### src/rtl/matrix3_window_controller.sv
// Write/read scheduler for the 3-row Sobel line buffer: writes each accepted pixel, then spends one
// bubble cycle reading the 3x3 window it completes; O_MATRIX_READY follows the read by P_READ_LATENCY.
module matrix3_window_controller #(
  parameter int P_FRAME_COLUMNS     = 640,
  parameter int P_FRAME_ROWS        = 480,
  parameter int P_BUFFER_ROWS       = 3,
  parameter int P_READ_LATENCY      = 1,
  parameter int P_FRAME_COLUMN_BITS = $clog2(P_FRAME_COLUMNS),
  parameter int P_FRAME_ROW_BITS    = $clog2(P_FRAME_ROWS)
) (
  input  logic                           I_CLK,
  input  logic                           I_RESET,
  input  logic                           I_FRAME_START,
  input  logic                           I_PIXEL_VALID,
  output logic                           O_PIXEL_READY,
  output logic [P_FRAME_COLUMN_BITS-1:0] O_BUF_COLUMN,
  output logic [1:0]                     O_BUF_ROW,
  output logic                           O_BUF_WRITE_ENABLE,
  output logic                           O_BUF_READ_ENABLE,
  output logic [P_FRAME_COLUMN_BITS-1:0] O_CENTER_COLUMN,
  output logic [P_FRAME_ROW_BITS-1:0]    O_CENTER_ROW,
  output logic                           O_MATRIX_READY,
  output logic                           O_FRAME_DONE
);
  localparam int CB = P_FRAME_COLUMN_BITS;
  localparam int RB = P_FRAME_ROW_BITS;
  localparam int L  = P_READ_LATENCY;
  localparam logic [CB-1:0] COL_LAST  = CB'(P_FRAME_COLUMNS - 1);
  localparam logic [RB-1:0] ROW_LAST  = RB'(P_FRAME_ROWS - 1);
  localparam logic [1:0]    SLOT_LAST = 2'(P_BUFFER_ROWS - 1);

  typedef enum logic [1:0] {IDLE, WRITE, READ, DONE} state_t;

  state_t          state;
  logic [CB-1:0]   col, ccol;
  logic [RB-1:0]   row, crow;
  logic [1:0]      slot, cslot;
  logic            last;
  logic [L-1:0]    pipe_vld;
  logic [CB-1:0]   pipe_col [L];
  logic [RB-1:0]   pipe_row [L];

  logic            accept, win_done, pipe_push, pipe_busy;
  logic [1:0]      slot_inc, slot_dec;

  assign accept    = (state == WRITE) && I_PIXEL_VALID;
  assign win_done  = accept && (col >= CB'(2)) && (row >= RB'(2));
  assign pipe_push = (state == READ) && !I_FRAME_START;
  assign pipe_busy = |pipe_vld;
  assign slot_inc  = (slot == SLOT_LAST) ? 2'd0 : slot + 2'd1;
  // The window centre row was written one row slot earlier than the current one.
  assign slot_dec  = (slot == 2'd0) ? SLOT_LAST : slot - 2'd1;

  always_ff @(posedge I_CLK) begin
    if (I_RESET) begin
      state <= IDLE;
      col   <= '0;
      row   <= '0;
      slot  <= '0;
      ccol  <= '0;
      crow  <= '0;
      cslot <= '0;
      last  <= 1'b0;
    end else if (I_FRAME_START) begin
      state <= WRITE;
      col   <= '0;
      row   <= '0;
      slot  <= '0;
      last  <= 1'b0;
    end else begin
      case (state)
        IDLE: state <= IDLE;
        WRITE: begin
          if (accept) begin
            if (col == COL_LAST) begin
              col  <= '0;
              row  <= row + 1'b1;
              slot <= slot_inc;
            end else begin
              col <= col + 1'b1;
            end
            if (win_done) begin
              ccol  <= col - 1'b1;
              crow  <= row - 1'b1;
              cslot <= slot_dec;
              last  <= (col == COL_LAST) && (row == ROW_LAST);
              state <= READ;
            end
          end
        end
        READ: state <= last ? DONE : WRITE;
        DONE: if (!pipe_busy) state <= IDLE;
      endcase
    end
  end

  // Centre coordinates only advance alongside a valid token, so the outputs hold between strobes.
  always_ff @(posedge I_CLK) begin
    if (I_RESET) begin
      pipe_vld <= '0;
      for (int i = 0; i < L; i++) begin
        pipe_col[i] <= '0;
        pipe_row[i] <= '0;
      end
    end else begin
      pipe_vld[0] <= pipe_push;
      if (pipe_push) begin
        pipe_col[0] <= ccol;
        pipe_row[0] <= crow;
      end
      for (int i = 1; i < L; i++) begin
        pipe_vld[i] <= pipe_vld[i-1];
        if (pipe_vld[i-1] && !I_FRAME_START) begin
          pipe_col[i] <= pipe_col[i-1];
          pipe_row[i] <= pipe_row[i-1];
        end
      end
      if (I_FRAME_START) pipe_vld <= '0;
    end
  end

  always_comb begin
    O_BUF_COLUMN = '0;
    O_BUF_ROW    = '0;
    if (state == WRITE) begin
      O_BUF_COLUMN = col;
      O_BUF_ROW    = slot;
    end else if (state == READ) begin
      O_BUF_COLUMN = ccol;
      O_BUF_ROW    = cslot;
    end
  end

  assign O_PIXEL_READY      = (state == WRITE);
  assign O_BUF_WRITE_ENABLE = accept;
  assign O_BUF_READ_ENABLE  = (state == READ);
  assign O_MATRIX_READY     = pipe_vld[L-1];
  assign O_CENTER_COLUMN    = pipe_col[L-1];
  assign O_CENTER_ROW       = pipe_row[L-1];
  assign O_FRAME_DONE       = (state == DONE) && !pipe_busy;
endmodule

### config.mk
export PLATFORM = ihp-sg13g2
export DESIGN_NAME = matrix3_window_controller
export DESIGN_NICKNAME = d
export VERILOG_FILES = /design/src/rtl/matrix3_window_controller.sv
export SDC_FILE = /design/constraint.sdc
export NUM_CORES = 1
export LEC_CHECK = 0
export BUFFER_PORTS_ARGS = -buffer_cell sg13g2_buf_4
export CAP_MARGIN = 10
export CELL_PAD_IN_SITES_DETAIL_PLACEMENT = 2
export CELL_PAD_IN_SITES_GLOBAL_PLACEMENT = 2
export CORE_ASPECT_RATIO = 1.5
export CORE_MARGIN = 18
export CORE_UTILIZATION = 25
export CTS_BUF_LIST = sg13g2_buf_4
export DETAILED_ROUTE_END_ITERATION = 8
export PLACE_DENSITY_LB_ADDON = 0.1
export SLEW_MARGIN = 25
export SYNTH_ARGS = -nofsm -noshare
export SYNTH_HDL_FRONTEND = slang
export SYNTH_SLANG_ARGS = --single-unit
export TNS_END_PERCENT = 50
### constraint.sdc
create_clock -name I_CLK -period 1.72 [get_ports I_CLK]
set_input_delay 0 -clock I_CLK [delete_from_list [all_inputs] [get_ports I_CLK]]
set_output_delay 0 -clock I_CLK [all_outputs]
set_load 0.02 [all_outputs]
After elaboration in Yosys (flattened, before gate mapping)
Memory sizes are Yosys's and may differ from the RTL's.
Cells that the tools add are included.
- bits in registers: 46
- bits in writable memories: 19
- input bits: 4
- output and inout bits: 36
- word-level logic and storage cells: 74
- memories kept: 2
- add/sub/neg operators: 6
- magnitude comparators: 2
- eq/ne operators: 12
- mux-type cells: 22
- bitwise logic cells: 1
- reduce and logical (&&, ||, !) cells: 19
- memory list (name ; words ; bits a word ; rd ports ; clocked after Yosys merged registers in ; write ports ; line ; text):
    pipe_col ; 1 ; 10 ; 1 ; 0 ; 1 ; 40 ; logic [CB-1:0] pipe_col [L];
    pipe_row ; 1 ; 9 ; 1 ; 0 ; 1 ; 41 ; logic [RB-1:0] pipe_row [L];
- operator list (operator ; number):
    10-bit two-way mux ; 4
    2-bit two-way mux ; 8
    3-bit AND reduction ; 4
    10-bit by 1-bit adder with 10-bit output, second input constant ; 1
    10-bit == test, second input constant ; 1
    10-bit by 2-bit greater-or-equal comparator with 1-bit output, second input constant ; 1
    10-bit OR reduction ; 1
    10-bit by 1-bit subtractor with 10-bit output, second input constant ; 1
    9-bit by 1-bit adder with 9-bit output, second input constant ; 1
    9-bit == test, second input constant ; 1
    9-bit by 2-bit greater-or-equal comparator with 1-bit output, second input constant ; 1
    9-bit two-way mux ; 1
    9-bit OR reduction ; 1
    9-bit by 1-bit subtractor with 9-bit output, second input constant ; 1
    1-bit two-way mux ; 8
    2-bit one-hot mux with 4 select lines ; 1
    2-bit == test, second input constant ; 3
    1-bit logical AND ; 6
    3-bit by 2-bit inequality test with 1-bit output, second input constant ; 2
    2-bit zero test ; 2
    2-bit by 1-bit inequality test with 1-bit output, second input constant ; 2
    4-bit AND reduction ; 1
    3-bit inequality test, second input constant ; 1
    2-bit by 1-bit adder with 2-bit output, second input constant ; 1
    7 further kinds ; 8

Longest topological paths before layout
Gate-level depths: netlist of run 1.
- word-level depth: 8
- mapped depth: 8
- gate-level depth less buffers: 5

Worst setup path after synthesis of run 1
No wires, ideal clock.
- path kind: flip-flop to flip-flop
- start point: reg col[4]
- end point: reg slot[0]
- library setup time: 125 ps
- arrival time: 1066 ps
- required time: 1595 ps
- slack: 529 ps
- cell stages (with the launch flop): 7
- path buffers: 1
- clock period less this slack: 1191 ps
- cells stage by stage: dfrbpq_1 buf_8 nand4_1 nor3_2 nand3_1 or3_1 a21oi_2
- longest elaborated chain between the ends: 2
- ends and longest elaborated chain (item ; line ; text):
    start, declared ; 35 ; logic [CB-1:0] col, ccol;
    start signal, assigned ; 80 ; col <= col + 1'b1;
    10-bit == test ; 75 ; if (col == COL_LAST) begin
    3-bit AND reduction (no source line) ; - ;
    end signal, assigned ; 78 ; slot <= slot_inc;
    end, declared ; 37 ; logic [1:0] slot, cslot;
No other way between the ends.
A chain may end at the register's enable or synchronous reset.

Final worst setup path of run 1
- start point: reg state[0]
- end point: reg cslot[0]
- longest elaborated chain between the ends: 5
- ends and longest elaborated chain (item ; line ; text):
    start, declared ; 34 ; state_t state;
    start signal, assigned ; 91 ; READ: state <= last ? DONE : WRITE;
    2-bit by 1-bit == test with 1-bit output * ; 46, 71 ;
    1-bit logical AND ; 46 ; assign accept = (state == WRITE) && I_PIXEL_VALID;
    1-bit logical AND (2 in a row) ; 47 ; assign win_done = accept && (col >= CB'(2)) && (row >= RB'(2));
    4-bit AND reduction (no source line) * ; - ;
    end signal, assigned ; 85 ; cslot <= slot_dec;
    end, declared ; 37 ;
Every way passes the cells marked *; elsewhere a longest branch is shown, timed or not.

==> out/metrics.csv, run 1 <==
stage,metric,value,unit
power,Pleak,992,nW
place,count of input and output buffers,39,
synthesis,Yosys reg bits,65,
floorplan,core box area,23100,µm²
routing,Routed Antenna Nets,0,
floorplan,row cnt,49,
setup_path,launch point of the worst reg-to-reg path,state[0],
min_path,Hold Path Origin,I_PIXEL_VALID,
floorplan,IO Pins,40,
sta,crit share post-route,0.904,
routing,Pre-antenna DRT Iters,4,
sta,max-fanout violation count,1,
floorplan,die width,161,µm
sta,max-slew violations,0,
min_path,worst min path class,in -> reg,
sta,final hold viol count,0,
final_layout,Syn-to-layout area delta,24.1,%
floorplan,initial core utilization,0.255,
final_layout,share of cells above drive strength 1,0.125,
synthesis,Synth area leaders,"dfrbpq_1 54%, a22oi_1 5.9%, nor2_1 5.5%",
routing,WL/cell,25.5,µm
power,P per Cell Area,400,nW/µm²
synthesis,multiplexer share of the synthesized area,0.00616,
setup_path,Crit. Startpoint,state[0],
routing,DR vias,2719,
synthesis,compound-gate portion of the synthesized area,0.100,
routing,Metal3 WL,5.67,mm
floorplan,well tap count,0,
sta,final setup vio count,0,
setup_path,Setup CP Type,reg -> reg,
global_route,vias in the first global route,3101,
synthesis,Mapped Cells,359,
sta,Max Clock Freq,643,MHz
setup_path,CP arrival,1730,ps
synthesis,post-synthesis simple-gate area fraction,0.222,
synthesis,XOR/XNOR share of the synthesized area,0.0591,
synthesis,main combinational cell family by area after synthesis,simple AND/OR/NAND/NOR gates,
clocking,clock sinks,65,
sta,min Tclk post-route,1550,ps
synthesis,post-synth top area cell,dfrbpq_1,
synthesis,"Cell Area, Synth",5890,µm²
setup_path,CP max FO,6,
final_layout,Inserted Diodes,0,
clocking,insertion delay to the later sink of the worst-skew pair,290,ps
setup_path,Worst EP required,1900,ps
synthesis,register area share after synthesis,0.540,
floorplan,die height,224,µm
global_route,largest net degree at the start of global routing,17,
setup_path,endpoint class of the critical path,register,
routing,WL final,12.8,mm
routing,Metal2 Wirelength,7.09,mm
routing,Vias/cell,5.42,
sta,RSZ-0062 raised after global routing,no,
global_route,first-pass GRT wire length,20.8,mm
routing,DRC errors left,0,
place,pre-CTS setup slack,186,ps
sta,Slew @ Worst Pin,312,ps
synthesis,Synth top area share,0.540,
clocking,clock tree buffer depth,2,
synthesis,"count leader, synth",dfrbpq_1,
run,Max-cap violations,0,
final_layout,Final #Nets,493,
synthesis,most frequent cells after synthesis,"65 x dfrbpq_1, 45 x nor2_1, 42 x inv_1, 32 x a22oi_1, 27 x nor3_1",
clocking,Clock transition at path regs,50,ps
routing,DR WL Metal4,47,µm
clocking,post-cts resize count,0,
outcome,status,finished with violations,
sta,clk_skew,9.69,ps
setup_path,Setup crit start kind,register,
synthesis,"Avg Cell Area, Syn",16.4,µm²
routing,drt initial violations,100,
power,worst ir drop on vdd,5090,µV
clocking,htree depth,4,
synthesis,top_reg_cell synth,dfrbpq_1,
global_route,GRT Overall Usage,0.0515,
synthesis,YS warnings,1,
outcome,failing checks,fanout limit,
place,Final GP Congestion,0.447,
clocking,CTS root buf,buf_4,
global_route,gr ovfl total,0,
clocking,CTS buffer count,17,
place,DP Wirelength,9.89,mm
floorplan,Die ar.,36200,µm²
global_route,initial antenna violation count,0,
sta,Slew headroom,0.875,
sta,worst setup margin,165,ps
sta,final setup TNS,0,ps
clocking,CTS tree,built,
sta,worst hold margin,126,ps
synthesis,Synth cell types,32,
-- metal layers --
layer,share of wire,track usage
Metal5,0,0
Metal4,0.0037,0
Metal3,0.44,0.0818
Metal2,0.55,0.129
-- path summary, 6_finish.rpt --
path	to	slack (ps)	cells past startpoint
worst max-delay path	cslot[0]	170	6
worst min-delay path	crow[0]	130	6
worst max register to register	cslot[0]	170	6
worst min register to register	last	300	2
-- worst max-delay path: stages, from the launching register on --
cell and delay, ps:
dfrbpq_1 260, nand3b_1 150, a21o_1 190, nor3_1 220, nand3b_1 150, a21oi_1 100, dlygate4sd3_1 380
-- cells in the final DEF, fill, tap and decap left out, types with 7 or more instances in the layout --
master and n:
nor3_1 27, a21oi_1 16, xor2_1 14, a22oi_1 32, nand3_1 10, buf_1 25
nand2_1 17, buf_4 57, xnor2_1 10, nor2b_1 7, dfrbpq_1 65, inv_1 57
o21ai_1 8, tiehi 65, and2_1 7, nor2_1 45, nor4_1 8
-- cell families (layout without fill, tap and decap cells) --
logic type / count (synthesis) / in the layout
AO/OA/AOI/OAI: 58 / 58
XOR/XNOR: 24 / 24
buffers and inverters: 63 / 142
flip-flops: 65 / 65
multiplexers: 2 / 2
other: 1 / 65
AND/OR/NAND/NOR: 146 / 146
-- where the power goes --
group	switching, mW	internal (mW)
logic	0.0494	0.0178
registers	0.00254	2.04
clock network	0.426	0.386
total	0.478	2.44
-- per-stage QoR --
| step | utilization | cell area [µm²] | power, mW | std cells |
|---|---|---|---|---|
| finish | 0.316 | 7310 | 2.92 | 502 |
| global route | 0.316 | 7310 | 3.04 | 502 |
| CTS | 0.316 | 7300 | 2.97 | 501 |
| global placement | 0.299 | 6920 | 2.13 | 466 |
| floorplan | - | 6360 | 2.11 | 423 |
| detailed placement | 0.299 | 6920 | 2.13 | 466 |
-- state kept, by name (all words and copies together), names as in the netlist --
register / cells
slot: 2
pipe_col: 10
pipe_row: 9
O_MATRIX_READY: 1
row: 9
crow: 9
last: 1
col: 10
state: 2
cslot: 2
ccol: 10
-- final cells by class --
cell class / count / area [µm²]
Timing Repair Buffer: 68 / 811
Tie cell: 65 / 472
Multi-Input combinational cell: 230 / 2290
Inverter: 42 / 229
Sequential cell: 65 / 3180
Clock inverter: 15 / 81.6
Fill cell: 1672 / 15800
Clock buffer: 17 / 247
-- what timing repair did --
item / 4_1_cts / 5_1_grt
hold buffers: 3 / 0
endpoints found under the setup margin: 0 / 1
endpoints found under the hold margin: 7 / 0
setup buffers: 0 / 1
Note: power is estimated with default switching activity, not from simulation.
==> run 2: changes to the inputs <==
--- a/config.mk
+++ b/config.mk
@@ -14,6 +14,7 @@
 export CORE_UTILIZATION = 25
 export CTS_BUF_LIST = sg13g2_buf_4
 export DETAILED_ROUTE_END_ITERATION = 8
+export MAX_ROUTING_LAYER = Metal4
 export PLACE_DENSITY_LB_ADDON = 0.1
 export SLEW_MARGIN = 25
 export SYNTH_ARGS = -nofsm -noshare
==> run 2 against run 1 <==
Net effect: the flow still finishes with violations (fanout limit); register-to-register slack hardly changed; maximum frequency is 0.42% higher; sequential cell count did not move; cell area did not move; worst setup slack improved by 6.5 ps; routed wire length about the same; worst hold slack worse by 3.5 ps; total power hardly changed; count of clock-buffer cells in the layout is the same; non-clock buffer count is the same; core utilization unchanged; clock skew down 0.94 ps; largest power group unchanged.
==> out/metrics.csv, run 2 (synthesis results as in run 1) <==
stage,metric,value,unit
sta,max-fanout violation count,1,
floorplan,die height,224,µm
final_layout,Inserted Diodes,0,
global_route,vias in the first global route,3143,
final_layout,FF/Latch Area,3180,µm²
outcome,status,finished with violations,
routing,DR WL Metal4,20,µm
setup_path,endpoint class of the critical path,register,
sta,max-slew violations,0,
final_layout,area of the multi-input gates,2290,µm²
routing,WL/cell,25.5,µm
clocking,CTS root buf,buf_4,
sta,min Tclk post-route,1550,ps
place,DP Wirelength,9.89,mm
final_layout,Top Registers,"ccol x10, col x10, pipe_col x10",
floorplan,initial core utilization,0.255,
final_layout,share of cells above drive strength 1,0.125,
sta,worst hold margin,123,ps
place,Final GP Congestion,0.550,
final_layout,most frequent cells in the layout,"65 x dfrbpq_1, 65 x tiehi, 57 x inv_1, 57 x buf_4, 45 x nor2_1",
setup_path,CP arrival,1730,ps
sta,Slew headroom,0.876,
floorplan,well tap count,0,
setup_path,Worst EP required,1900,ps
global_route,first-pass GRT wire length,20.8,mm
final_layout,Syn-to-layout area delta,24.1,%
setup_path,slowest CP cell,dlygate4sd3_1,
routing,DRC errors left,0,
outcome,failing checks,fanout limit,
routing,DR vias,2709,
routing,Vias/cell,5.40,
routing,drt initial violations,124,
sta,final setup TNS,0,ps
global_route,GRT Overall Usage,0.0714,
setup_path,Max stage delay on crit path,380,ps
setup_path,Top Family by Delay on Critical Path,simple AND/OR/NAND/NOR gates,
global_route,initial antenna violation count,0,
place,count of input and output buffers,39,
clocking,clock tree buffer depth,2,
sta,crit share post-route,0.900,
setup_path,CP max FO,6,
global_route,gr ovfl total,0,
power,P per Cell Area,399,nW/µm²
final_layout,# fillers,1672,
sta,clk_skew,8.75,ps
clocking,Clock transition at path regs,50,ps
clocking,CTS tree,built,
final_layout,Final #Nets,493,
setup_path,Setup CP Type,reg -> reg,
floorplan,IO Pins,40,
floorplan,row cnt,49,
clocking,clock sinks,65,
routing,Metal2 Wirelength,7.13,mm
routing,Pre-antenna DRT Iters,4,
routing,Routed Antenna Nets,0,
floorplan,die width,161,µm
sta,Slew @ Worst Pin,311,ps
floorplan,Die ar.,36200,µm²
routing,WL final,12.8,mm
sta,final setup vio count,0,
floorplan,core box area,23100,µm²
clocking,post-cts resize count,0,
setup_path,Setup crit start kind,register,
sta,final hold viol count,0,
sta,RSZ-0062 raised after global routing,no,
power,Pleak,992,nW
setup_path,worst-path cell chain,nand3b_1 > a21o_1 > nor3_1 > nand3b_1 > a21oi_1 > dlygate4sd3_1,
setup_path,cell mode on critical path,nand3b_1,
min_path,worst min path class,in -> reg,
run,Max-cap violations,0,
clocking,CTS buffer count,17,
setup_path,Worst Path Buf+Inv,1,
routing,Metal3 WL,5.67,mm
global_route,largest net degree at the start of global routing,17,
sta,Max Clock Freq,646,MHz
clocking,insertion delay to the later sink of the worst-skew pair,300,ps
power,worst ir drop on vdd,5050,µV
clocking,htree depth,4,
[run 2: cell counts in the layout (fill, tap and decap cells not counted)]
No cell type changed its count.
[run 2: worst min-delay path: cells and delay by family]
family / cells / cell delay, ps
AOI/OAI and AO/OA: 2 / 180
and+or+nand+nor: 3 / 150
buffers and inverters: 1 / 60
[run 2: routing by layer]
metal | share of wire | global-route usage | vias to the layer above
Metal1 | - | - | 1473
Metal2 | 0.56 | 0.129 | 1230
Metal3 | 0.44 | 0.0819 | 6
Metal4 | 0.0016 | 0 | 0
Metal5 | 0 | - | -
[run 2: cell type report]
| cell class | count | share of cell area |
|---|---|---|
| Sequential cell | 65 | 0.435 |
| Multi-Input combinational cell | 230 | 0.313 |
| Timing Repair Buffer | 68 | 0.111 |
| Tie cell | 65 | 0.0645 |
| Clock buffer | 17 | 0.0337 |
| Inverter | 42 | 0.0313 |
| Clock inverter | 15 | 0.0112 |
[run 2: worst paths after layout]
path            startpoint       end  slack, ps  cells past startpoint
min reg2reg           last      last        300                      2
min          I_PIXEL_VALID   crow[0]        120                      6
max               state[0]  cslot[0]        170                      6
max reg2reg       state[0]  cslot[0]        170                      6
[run 2: what timing repair did]
item	4_1_cts	5_1_grt
setup buffers	0	1
endpoints found under the setup margin	0	1
hold buffers	3	0
hold endpoints to repair	7	0
[run 2: power by group]
part | internal [mW] | switching, mW
sequential | 2.04 | 0.00252
combinational | 0.0178 | 0.0492
clock | 0.386 | 0.424
total | 2.44 | 0.476
[run 2: through the flow]
| stage | instances | power, mW | setup slack [ps] | util | instance area (µm²) |
|---|---|---|---|---|---|
| after CTS | 501 | 2.97 | 154 | 0.316 | 7300 |
| after global routing | 502 | 3.04 | 29.6 | 0.316 | 7310 |
| after floorplan | 423 | 2.11 | 529 | - | 6360 |
| after global placement | 466 | 2.13 | 216 | 0.299 | 6920 |
| final | 502 | 2.92 | 172 | 0.316 | 7310 |
| after detailed placement | 466 | 2.13 | 186 | 0.299 | 6920 |
